--- src/rtl/param_frame_bank.sv ---
`default_nettype none
// +----------------------------------------------------------------------------+
// | param_frame_bank                                                           |
// | Assembles sync/payload/checksum frames into a shadow bank and publishes it |
// | atomically on a checksum match.                                            |
// | Revision: 1.0                                                              |
// +----------------------------------------------------------------------------+
module param_frame_bank #(
  parameter int                DATA_W    = 16,
  parameter int                NUM_WORDS = 6,
  parameter logic [DATA_W-1:0] SYNC_WORD = 16'hA55A,
  parameter int                TIMEOUT   = 1000
) (
  input  logic                          clk,
  input  logic                          rst_n,
  input  logic                          en,
  input  logic [DATA_W-1:0]             data_in,
  input  logic                          pi_flag,
  output logic [NUM_WORDS*DATA_W-1:0]   params,
  output logic                          frame_valid,
  output logic                          frame_err,
  output logic [$clog2(NUM_WORDS+1)-1:0] idx,
  output logic [7:0]                    frame_cnt
);

  localparam int IDX_W = $clog2(NUM_WORDS+1);
  localparam int TMR_W = $clog2(TIMEOUT);
  localparam logic [TMR_W-1:0] c_tmr_last = TMR_W'(TIMEOUT-1);
  localparam logic [IDX_W-1:0] c_idx_last = IDX_W'(NUM_WORDS-1);

  typedef enum logic [1:0] {
    ST_HUNT    = 2'd0,
    ST_PAYLOAD = 2'd1,
    ST_CHECK   = 2'd2
  } state_t;

  state_t                        r_state;
  state_t                        w_state_nxt;
  logic [IDX_W-1:0]              r_idx;
  logic [DATA_W-1:0]             r_acc;
  logic [TMR_W-1:0]              r_timer;
  logic [NUM_WORDS*DATA_W-1:0]   r_shadow;
  logic [NUM_WORDS*DATA_W-1:0]   r_params;
  logic                          r_frame_valid;
  logic                          r_frame_err;
  logic [7:0]                    r_frame_cnt;
  logic                          w_good;
  logic                          w_bad;
  logic                          w_expire;
  logic                          w_last;
  logic                          w_tmr_done;

  assign w_last     = (r_idx == c_idx_last);
  assign w_tmr_done = (r_timer == c_tmr_last);

  always_ff @(posedge clk or negedge rst_n) begin
    if (!rst_n) begin
      r_state <= ST_HUNT;
    end else if (!en) begin
      r_state <= ST_HUNT;
    end else begin
      r_state <= w_state_nxt;
    end
  end

  // A strobe in the expiry cycle takes priority over the timeout.
  always_comb begin
    w_state_nxt = r_state;
    w_good      = 1'b0;
    w_bad       = 1'b0;
    w_expire    = 1'b0;
    case (r_state)
      ST_HUNT: begin
        if (pi_flag && (data_in == SYNC_WORD)) begin
          w_state_nxt = ST_PAYLOAD;
        end
      end
      ST_PAYLOAD: begin
        if (pi_flag) begin
          if (w_last) begin
            w_state_nxt = ST_CHECK;
          end
        end else if (w_tmr_done) begin
          w_expire    = 1'b1;
          w_state_nxt = ST_HUNT;
        end
      end
      ST_CHECK: begin
        if (pi_flag) begin
          w_state_nxt = ST_HUNT;
          if (data_in == r_acc) begin
            w_good = 1'b1;
          end else begin
            w_bad = 1'b1;
          end
        end else if (w_tmr_done) begin
          w_expire    = 1'b1;
          w_state_nxt = ST_HUNT;
        end
      end
      default: begin
        w_state_nxt = ST_HUNT;
      end
    endcase
  end

  always_ff @(posedge clk or negedge rst_n) begin
    if (!rst_n) begin
      r_idx         <= '0;
      r_acc         <= '0;
      r_timer       <= '0;
      r_shadow      <= '0;
      r_params      <= '0;
      r_frame_valid <= 1'b0;
      r_frame_err   <= 1'b0;
      r_frame_cnt   <= 8'd0;
    end else if (!en) begin
      r_idx         <= '0;
      r_acc         <= '0;
      r_timer       <= '0;
      r_params      <= '0;
      r_frame_valid <= 1'b0;
      r_frame_err   <= 1'b0;
    end else begin
      r_frame_valid <= w_good;
      r_frame_err   <= w_bad | w_expire;
      if (w_good) begin
        r_params    <= r_shadow;
        r_frame_cnt <= r_frame_cnt + 8'd1;
      end
      case (r_state)
        ST_PAYLOAD: begin
          if (pi_flag) begin
            for (int k = 0; k < NUM_WORDS; k++) begin
              if (r_idx == IDX_W'(k)) begin
                r_shadow[k*DATA_W +: DATA_W] <= data_in;
              end
            end
            r_acc   <= r_acc + data_in;
            r_timer <= '0;
            r_idx   <= w_last ? '0 : r_idx + 1'b1;
          end else if (w_expire) begin
            r_idx   <= '0;
            r_acc   <= '0;
            r_timer <= '0;
          end else begin
            r_timer <= r_timer + 1'b1;
          end
        end
        ST_CHECK: begin
          if (pi_flag || w_expire) begin
            r_idx   <= '0;
            r_acc   <= '0;
            r_timer <= '0;
          end else begin
            r_timer <= r_timer + 1'b1;
          end
        end
        default: begin
          r_idx   <= '0;
          r_acc   <= '0;
          r_timer <= '0;
        end
      endcase
    end
  end

  assign params      = r_params;
  assign frame_valid = r_frame_valid;
  assign frame_err   = r_frame_err;
  assign idx         = r_idx;
  assign frame_cnt   = r_frame_cnt;

endmodule
`default_nettype wire

--- config.mk ---
export PLATFORM = ihp-sg13g2
export DESIGN_NAME = param_frame_bank
export DESIGN_NICKNAME = d
export VERILOG_FILES = /design/src/rtl/param_frame_bank.sv
export SDC_FILE = /design/constraint.sdc
export NUM_CORES = 1
export LEC_CHECK = 0
export BUFFER_PORTS_ARGS = -buffer_cell sg13g2_buf_2
export CORE_MARGIN = 18
export CORE_UTILIZATION = 55
export CTS_CLUSTER_SIZE = 5
export DETAILED_ROUTE_END_ITERATION = 10
export PLACE_DENSITY = 0.89
export SETUP_SLACK_MARGIN = 0.3
export SYNTH_ARGS = -nofsm -noshare
export SYNTH_HDL_FRONTEND = slang
export SYNTH_SLANG_ARGS = --single-unit
--- constraint.sdc ---
create_clock -name clk -period 1.8 [get_ports clk]
set_input_delay 0.09 -clock clk [delete_from_list [all_inputs] [get_ports clk]]
set_output_delay 0.09 -clock clk [all_outputs]
set_load 0.01 [all_outputs]
==> qor.yml, run 1 <==
detailed_routing:
  postRouteAntennaNets: 0
  wirelength_um: 50100
  vias: 9436
  drt-initial-drc-count: 802
  vias_per_cell: 7.18
  drc_errors: 0
  first_pass_iters: 5
  wl_per_cell_um: 38.2
clock_tree:
  cts_tree: "built"
  cts_buffers: 56
  ctsHtreeMaxLevel: 3
  clkLatencyLatePin_ns: 0.33
  clkTransAtPathRegs_ns: 0.03
  clock-sinks: 233
  cts_buffer_depth: 3
  ctsRootBufferMaster: "buf_8"
grt:
  grt_max_degree: 9
  overflow: 0
  grt_util_all_layers: 0.111
  grt_first_pass_wirelength_um: 62700
  grt_antenna_before_repair: 0
  grt_pass1_vias: 8585
status:
  status: "completed"
power:
  ir_drop_v: 0.0101
  p_leak_nw: 817
  p_per_area_nw_per_um2: 518
  p_total_mw: 13.4
setup_path:
  crit_path_end: "r_acc[15]$_DFFE_PN0P_"
  cp-end-kind: "flip-flop"
  cp_max_fo: 8
  crit_path_cell_trace: "o21ai_1 -> o21ai_1 -> a21o_1 -> a221oi_1 -> a21o_2 -> a221oi_1 -> nor3_2 -> nor2_1 -> o21ai_1 -> xnor2_1 -> o21ai_1"
  crit_path_top_delay_cell: "nor3_2"
  critPathMaxStageDelay_ns: 0.23
  r2r-end: "r_acc[15]$_DFFE_PN0P_"
  cp.arrival_ns: 1.97
  r2r_cells: 11
  cp-start-kind: "flip-flop"
  crit_required_ns: 1.99
  r2r-start: "r_acc[2]$_DFFE_PN0P_"
  cp-startpoint: "r_acc[2]$_DFFE_PN0P_"
  ff2ff_setup_slack_ns: 0.02
  crit_top_cell: "o21ai_1"
  crit_type: "flip-flop to flip-flop"
place:
  numPortBuffers: 128
  placed_area_um2: 20900
  gp_congestion: 0.522
  hpwl_um: 29200
logic_synthesis:
  yosysMostFrequentCell: "dfrbpq_1"
  synth_cell_types: 32
  synth_top_area_cell: "dfrbpq_1"
  yosysWarningCount: 1
  synth_top_area_frac: 0.598
  ys_seq_area_frac: 0.598
  synthTopCellsByCount: "dfrbpq_1 (233), nand2_1 (152), o21ai_1 (144), a21oi_1 (106), mux2_1 (84)"
  syn_inst: 1001
  yosys-top-cells-area: "dfrbpq_1 (60%), mux2_1 (8.0%), o21ai_1 (6.8%), nand2_1 (5.8%), a21oi_1 (5.0%)"
  synth_area_um2: 19100
  synth_ff_type: "dfrbpq_1"
  ys_ff_latch: 233
  syn_nets: 1021
  syn_avg_cell_area_um2: 19.1
sta:
  tightest_slew_ns: 0.350
  fin_setup_tns_ns: 0
  finClkSkew_ns: 0.0173
  post-route-period-util: 0.989
  rsz0062_at_grt: "true"
  finalHoldViolCount: 0
  drv_fanout: 0
  slew_headroom: 0.860
  finalSetupViolCount: 0
  max_clock_freq_mhz: 561
  fin_crit_ns: 1.78
  drv_slew: 0
die:
  taps: 0
  io_pins: 129
  die_area_um2: 49400
  die_h_um: 222
  dieWidth_um: 222
  core_area_um2: 34400
  row_count: 49
  start_util: 0.554
layout:
  antenna_cells: 0
  stdcell_area_um2: 25800
  area_growth_pct: 35.2
  layout-drive-gt1-share: 0.368
  nNetsFinal: 1334
job:
  max_cap_violations: 0
min_path:
  hp-class: "input port to flip-flop"
==> sequential cells by signal, indices dropped and copies added, names as in the netlist, 2 cells and up <==
signal / flops
params: 96
r_shadow: 96
r_acc: 16
r_timer: 10
frame_cnt: 8
idx: 3
r_state: 2
==> what timing repair did <==
| item | 4_1_cts | 5_1_grt |
|---|---|---|
| hold buffers | 0 | 1 |
| setup endpoints to repair | 195 | 167 |
| hold endpoints to repair | 0 | 2 |
| pin swaps | 26 | 52 |
| setup buffers | 21 | 32 |
| gates resized for setup | 70 | 260 |
==> per-layer routing <==
layer   track usage  routed length, um  vias up
Metal5            0                 16        -
Metal4      0.00571               4720        4
Metal3        0.167              19700      616
Metal2        0.286              25700     4575
Metal1            -                  -     4241
==> final cells by class <==
class / count / area (um2)
Clock buffer: 57 / 2390
Timing Repair Buffer: 349 / 4170
Clock inverter: 1 / 7.26
Sequential cell: 233 / 11400
Multi-Input combinational cell: 655 / 7680
Inverter: 19 / 107
Fill cell: 1185 / 8620
==> power by group <==
group          internal [mW]  total, mW  switching [mW]
combinational         0.0603      0.269           0.209
clock                   4.21       6.08            1.86
sequential              7.01       7.01       0.0000221
total                   11.3       13.4            2.07
==> stage by stage <==
stage               instances  hold WS, ns  utilization  setup slack (ns)
finish                   1314       0.0321        0.750            0.0190
global route             1314       0.0106        0.750           -0.0727
CTS                      1281      0.00429        0.690             0.141
detailed placement       1202        0.271        0.606            0.0899
global placement         1202        0.271        0.606             0.144
floorplan                1001        0.187            -             0.175
==> cell families (layout without fill, tap and decap cells) <==
logic type	count (synthesis)	after routing	share of synthesized area
AOI/OAI and AO/OA	273	273	0.134
and+or+nand+nor	259	259	0.111
DFF	233	233	0.598
buffers and inverters	113	426	0.0471
muxes	84	84	0.0799
xor gates and xnor gates	39	39	0.0297
==> critical path, delay by kind of cell, from the launching register on <==
kind,cells,cell delay [ns]
xor+xnor,1,0.10
flops,1,0.21
compound gates,8,1.02
simple gates,2,0.34
==> worst min-delay path by stage <==
stage	start	endpoint	slack, ns	cells past startpoint
final	data_in[12]	r_shadow[12]$_DFFE_PN0P_	0.03	2
after global routing	data_in[15]	r_shadow[31]$_DFFE_PN0P_	0.01	2
after CTS	rst_n	frame_cnt[7]$_DFFE_PN0P_	0.004	1
after detailed placement	frame_cnt[7]$_DFFE_PN0P_	frame_cnt[7]$_DFFE_PN0P_	0.27	1
after global placement	r_shadow[79]$_DFFE_PN0P_	r_shadow[79]$_DFFE_PN0P_	0.27	2
after floorplan	rst_n	frame_cnt[0]$_DFFE_PN0P_	0.19	0
==> layout by cell type, fill, tap and decap left out, types with 31 or more instances in the layout <==
cell type  instances
buf_16            73
nand2_2          101
buf_1            145
mux2_1            84
a21oi_2           91
buf_2            149
buf_8             31
nand2_1           51
o21ai_1          144
dfrbpq_1         223
No activity file was read; power rests on OpenSTA's default activity.
==> run 2, diff against run 1 <==
Settings changed: CORE_UTILIZATION 55 to 58, PLACE_DENSITY 0.89 to 0.93.
==> qor.yml, run 2 (synthesized netlist as in run 1, its figures left out) <==
sta:
  finalHoldViolCount: 0  # unchanged
  rsz0062_at_grt: "true"
  drv_fanout: 0  # unchanged
  finalSetupViolCount: 70  # +70
  slew_headroom: 0.839  # -0.0212
  setup_ws_ns: -0.212  # -0.231 ns
  post-route-period-util: 1.12  # +0.128
  whs_ns: 0.0560  # +0.0239 ns
  drv_slew: 0  # unchanged
  fin_crit_ns: 2.01  # +0.231 ns
  max_clock_freq_mhz: 497  # -11%
  tightest_slew_ns: 0.404  # +0.0531 ns
  finClkSkew_ns: 0.0224  # +0.00507 ns
job:
  max_cap_violations: 0  # unchanged
layout:
  layout_common_cells: "dfrbpq_1 (224), buf_1 (154), buf_2 (149), o21ai_1 (144), nand2_2 (100)"
  layout-drive-gt1-share: 0.375  # +0.00638
  antenna_cells: 0  # unchanged
  area_growth_pct: 39.2
  nNetsFinal: 1357  # +1.7%
  n_fill_cell: 852  # -28%
  final_common_cell: "dfrbpq_1"
detailed_routing:
  wl_per_cell_um: 47.7  # +25%
  first_pass_iters: 5  # unchanged
  postRouteAntennaNets: 0  # unchanged
  vias_per_cell: 8.18  # +14%
  vias: 10900  # +16%
  drc_errors: 0  # unchanged
  drt-initial-drc-count: 1381  # +72%
  wirelength_um: 63800  # +27%
setup_path:
  cp_num_buf_inv: 3  # +3
  cp-start-kind: "flip-flop"
  crit_path_cell_trace: "and2_2 -> o21ai_1 -> nand3_1 -> a221oi_1 -> buf_2 -> a21o_2 -> a221oi_1 -> nor3_2 -> buf_1 -> buf_2 -> o21ai_1 -> nand4_1 -> nand2_1 -> o21ai_1"
  cp-end-kind: "flip-flop"
  crit_family: "compound AO/OA/AOI/OAI gates"
  crit_path_top_delay_cell: "dfrbpq_2"
  cp.arrival_ns: 2.21  # +0.24 ns
  cp_max_fo: 5  # -3
  critPathMaxStageDelay_ns: 0.21  # -0.02 ns
  crit_required_ns: 2.00  # about the same
  crit_type: "flip-flop to flip-flop"
  crit_top_cell: "o21ai_1"
die:
  row_count: 47  # -4.1%
  die_area_um2: 47200  # -4.3%
  core_area_um2: 32100  # -6.6%
  dieWidth_um: 217  # -2.2%
  die_h_um: 217  # -2.2%
  taps: 0  # unchanged
  start_util: 0.593  # +0.0389
  io_pins: 129  # unchanged
place:
  hpwl_um: 29900  # +2.3%
  numPortBuffers: 128  # unchanged
  gp_congestion: 0.527  # +0.86%
grt:
  overflow: 0  # unchanged
  use_metal4: 0.0337  # +0.0280
  grt_util_metal3: 0.189  # +0.0222
  grt_antenna_before_repair: 0  # unchanged
  use_metal2: 0.393  # +0.107
  grt_pass1_vias: 9549  # +11%
  grt_max_degree: 9  # unchanged
  busiest_layer: "Metal2"
  grt_util_all_layers: 0.147  # +0.0360
  grt_first_pass_wirelength_um: 78900  # +26%
clock_tree:
  clock-sinks: 233  # unchanged
  ctsRootBufferMaster: "buf_8"
  clkTransAtPathRegs_ns: 0.03  # about the same
  clkLatencyLatePin_ns: 0.33  # about the same
  cts_buffer_depth: 3  # unchanged
  ctsHtreeMaxLevel: 3  # unchanged
  cts_tree: "built"
  cts_buffers: 56  # unchanged
min_path:
  hp-class: "input port to flip-flop"
power:
  p_leak_nw: 669  # -18%
  p_per_area_nw_per_um2: 511  # -1.4%
  p_total_mw: 13.6  # +1.5%
  ir_drop_v: 0.0140  # +39%
status:
  violations: "setup timing"
  status: "complete, but fails checks"
## run 2: cell types whose count changed in the layout (fill, tap and decap cells not counted), moves of 3 or more
cell,before,now
nor2_1,23,26
nor2_2,8,5
buf_8,31,27
buf_16,73,89
buf_1,145,154
## run 2: final timing paths
kind / start / slack, ns / to / cells after the start
worst max-delay path: r_acc[5]$_DFFE_PN0P_ / -0.21 / r_acc[15]$_DFFE_PN0P_ / 14
worst min-delay path: data_in[13] / 0.06 / r_shadow[93]$_DFFE_PN0P_ / 2
worst max register to register: r_acc[5]$_DFFE_PN0P_ / -0.21 / r_acc[15]$_DFFE_PN0P_ / 14
worst min register to register: r_shadow[26]$_DFFE_PN0P_ / 0.30 / params[26]$_DFFE_PN0P_ / 2
max in group asynchronous: rst_n / 1.03 / r_shadow[25]$_DFFE_PN0P_ / 4
min in group asynchronous: rst_n / 0.21 / r_shadow[4]$_DFFE_PN0P_ / 2
## run 2: power breakdown
| group | internal [mW] | switching, mW |
|---|---|---|
| clock network | 4.22 | 2.05 |
| registers | 7.01 | 0.0000256 |
| logic | 0.0612 | 0.227 |
## run 2: cell type report
| type | instances | area (um2) | area share |
|---|---|---|---|
| flip-flops and latches | 233 | 11400 | 0.431 |
| clock inverters | 1 | 7.26 | 0.000273 |
| multi-input cells | 655 | 7710 | 0.290 |
| inverters | 19 | 111 | 0.00417 |
| clock buffers | 57 | 2390 | 0.0900 |
| repair buffers | 372 | 4900 | 0.185 |
## run 2: timing repair
action,CTS,global route
hold endpoints to repair,1,0
setup endpoints to repair,160,205
pin swaps,114,52
hold buffers,1,0
resized for setup,238,150
setup buffers,39,38
## run 2: per-stage QoR
step	instance area, um2	setup WS [ns]	util	instances	setup TNS (ns)
CTS	25200	-0.00507	0.785	1299	-0.00507
floorplan	19100	0.175	-	1001	0
detailed placement	20800	-0.0529	0.646	1201	-0.184
finish	26600	-0.212	0.826	1337	-3.42
global placement	20800	0.0446	0.646	1200	0
global route	26600	-0.250	0.826	1337	-5.38
## run 2: per-layer routing
| layer | vias up | wire (um) | part of all wire |
|---|---|---|---|
| Metal3 | 1212 | 22900 | 0.36 |
| Metal5 | - | 477 | 0.0075 |
| Metal2 | 5315 | 29200 | 0.46 |
| Metal1 | 4319 | - | - |
| Metal4 | 94 | 11200 | 0.18 |
==> run 3, diff against run 2 <==
Settings changed: CAP_MARGIN set to 20, HOLD_SLACK_MARGIN set to 0.03, SKIP_CTS_REPAIR_TIMING set to 1.
==> qor.yml, run 3 (synthesized netlist as in run 1, its figures left out) <==
status:
  status: "complete, but fails checks"
  violations: "setup timing"
place:
  place_inst: 1201  # unchanged
  hpwl_um: 29900  # unchanged
  numPortBuffers: 128  # unchanged
  gp_congestion: 0.527  # unchanged
  dp_slack_ns: -0.0529  # unchanged
die:
  die_h_um: 217  # unchanged
  io_pins: 129  # unchanged
  core_area_um2: 32100  # unchanged
  die_area_um2: 47200  # unchanged
  start_util: 0.593  # unchanged
  row_count: 47  # unchanged
  dieWidth_um: 217  # unchanged
  taps: 0  # unchanged
setup_path:
  cp_num_buf_inv: 2  # -1
  crit_type: "flip-flop to flip-flop"
  cp-start-kind: "flip-flop"
  cp-end-kind: "flip-flop"
  crit_required_ns: 2.00  # about the same
  cp_max_fo: 5  # unchanged
  crit_family: "compound AO/OA/AOI/OAI gates"
  r2r_cells: 13  # -1
  crit_path_top_delay_cell: "nor3_2"
  cp.depth: 13  # -1
  crit_path_cell_trace: "a22oi_1 -> o21ai_1 -> a21o_1 -> a221oi_1 -> buf_2 -> a21o_2 -> a221oi_1 -> nor3_2 -> buf_1 -> a21o_1 -> nand4_1 -> nand2_1 -> o21ai_1"
  cp.arrival_ns: 2.17  # -0.04 ns
  critPathMaxStageDelay_ns: 0.22  # about the same
sta:
  fin_setup_tns_ns: -0.568  # +2.85 ns
  post-route-period-util: 1.09  # -0.0229
  drv_fanout: 0  # unchanged
  rsz0062_at_grt: "true"
  setup_ws_ns: -0.170  # +0.0412 ns
  fin_crit_ns: 1.97  # -0.0412 ns
  finalSetupViolCount: 5  # -93%
  drv_slew: 0  # unchanged
  slew_headroom: 0.860  # +0.0206
  tightest_slew_ns: 0.352  # -0.0517 ns
  max_clock_freq_mhz: 507  # +2.1%
  finClkSkew_ns: 0.0186  # -0.00382 ns
  finalHoldViolCount: 0  # unchanged
layout:
  final_common_cell: "dfrbpq_1"
  n_fill_cell: 921  # +8.1%
  area_growth_pct: 35.4
  nNetsFinal: 1328  # -2.1%
  layout_common_cells: "dfrbpq_1 (226), buf_2 (148), o21ai_1 (144), buf_1 (135), nand2_2 (101)"
  antenna_cells: 0  # unchanged
  layout-drive-gt1-share: 0.372  # -0.00240
  instances_no_fill: 1308  # -2.2%
detailed_routing:
  postRouteAntennaNets: 0  # unchanged
  drt-initial-drc-count: 967  # -30%
  drc_errors: 0  # unchanged
  first_pass_iters: 5  # unchanged
  vias_per_cell: 7.70  # -5.9%
  vias: 10100  # -8.0%
  wirelength_um: 55700  # -13%
  wl_per_cell_um: 42.6  # -11%
job:
  max_cap_violations: 0  # unchanged
clock_tree:
  clkTransAtPathRegs_ns: 0.02  # about the same
  cts_tree: "built"
  clkLatencyLatePin_ns: 0.33  # about the same
  cts_buffers: 56  # unchanged
  ctsHtreeMaxLevel: 3  # unchanged
  ctsRootBufferMaster: "buf_8"
  cts_buffer_depth: 3  # unchanged
  clock-sinks: 233  # unchanged
grt:
  grt_util_all_layers: 0.119  # -0.0281
  grt_max_degree: 9  # unchanged
  overflow: 0  # unchanged
  grt_antenna_before_repair: 0  # unchanged
  grt_first_pass_wirelength_um: 65500  # -17%
  grt_pass1_vias: 8755  # -8.3%
min_path:
  hold_depth: 2  # unchanged
  hp-class: "input port to flip-flop"
power:
  ir_drop_v: 0.00878  # -37%
  p_leak_nw: 692  # +3.6%
  p_per_area_nw_per_um2: 520  # +1.9%
## run 3: power by group
group	internal, mW	switching [mW]	total, mW
sequential	7.01	0.0000220	7.01
clock	4.21	1.93	6.15
combinational	0.0605	0.218	0.278
total	11.3	2.15	13.4
## run 3: final timing paths
kind	slack [ns]	from	end
worst min register to register	0.28	frame_cnt[7]$_DFFE_PN0P_	frame_cnt[7]$_DFFE_PN0P_
min in group asynchronous	0.21	rst_n	r_shadow[4]$_DFFE_PN0P_
worst min-delay path	0.05	data_in[15]	r_shadow[31]$_DFFE_PN0P_
max in group asynchronous	1.03	rst_n	r_shadow[28]$_DFFE_PN0P_
worst max-delay path	-0.17	r_acc[1]$_DFFE_PN0P_	r_acc[15]$_DFFE_PN0P_
worst max register to register	-0.17	r_acc[1]$_DFFE_PN0P_	r_acc[15]$_DFFE_PN0P_
## run 3: stage by stage
stage | utilization | hold slack (ns) | cell area, um2 | power [mW]
finish | 0.803 | 0.0512 | 25800 | 13.4
global route | 0.803 | 0.0219 | 25800 | 13.6
CTS | 0.721 | -0.00110 | 23200 | 13.3
detailed placement | 0.646 | 0.275 | 20800 | 7.30
global placement | 0.646 | 0.267 | 20800 | 7.30
floorplan | - | 0.187 | 19100 | 7.16
## run 3: cell type report
type                       count  area (um2)  area share
sequential                   233       11400       0.442
inverter                      19         107     0.00414
clock buffer                  57        2390      0.0925
multi-input combinational    655        7710       0.298
clock inverter                 1        7.26    0.000281
timing repair buffer         343        4190       0.162
## run 3: metal layers
| layer | up-vias | wire length [um] | global-route usage |
|---|---|---|---|
| Metal4 | 47 | 7150 | 0.0165 |
| Metal3 | 907 | 20900 | 0.171 |
| Metal1 | 4235 | - | - |
| Metal2 | 4879 | 27500 | 0.307 |
| Metal5 | - | 210 | 0.000582 |
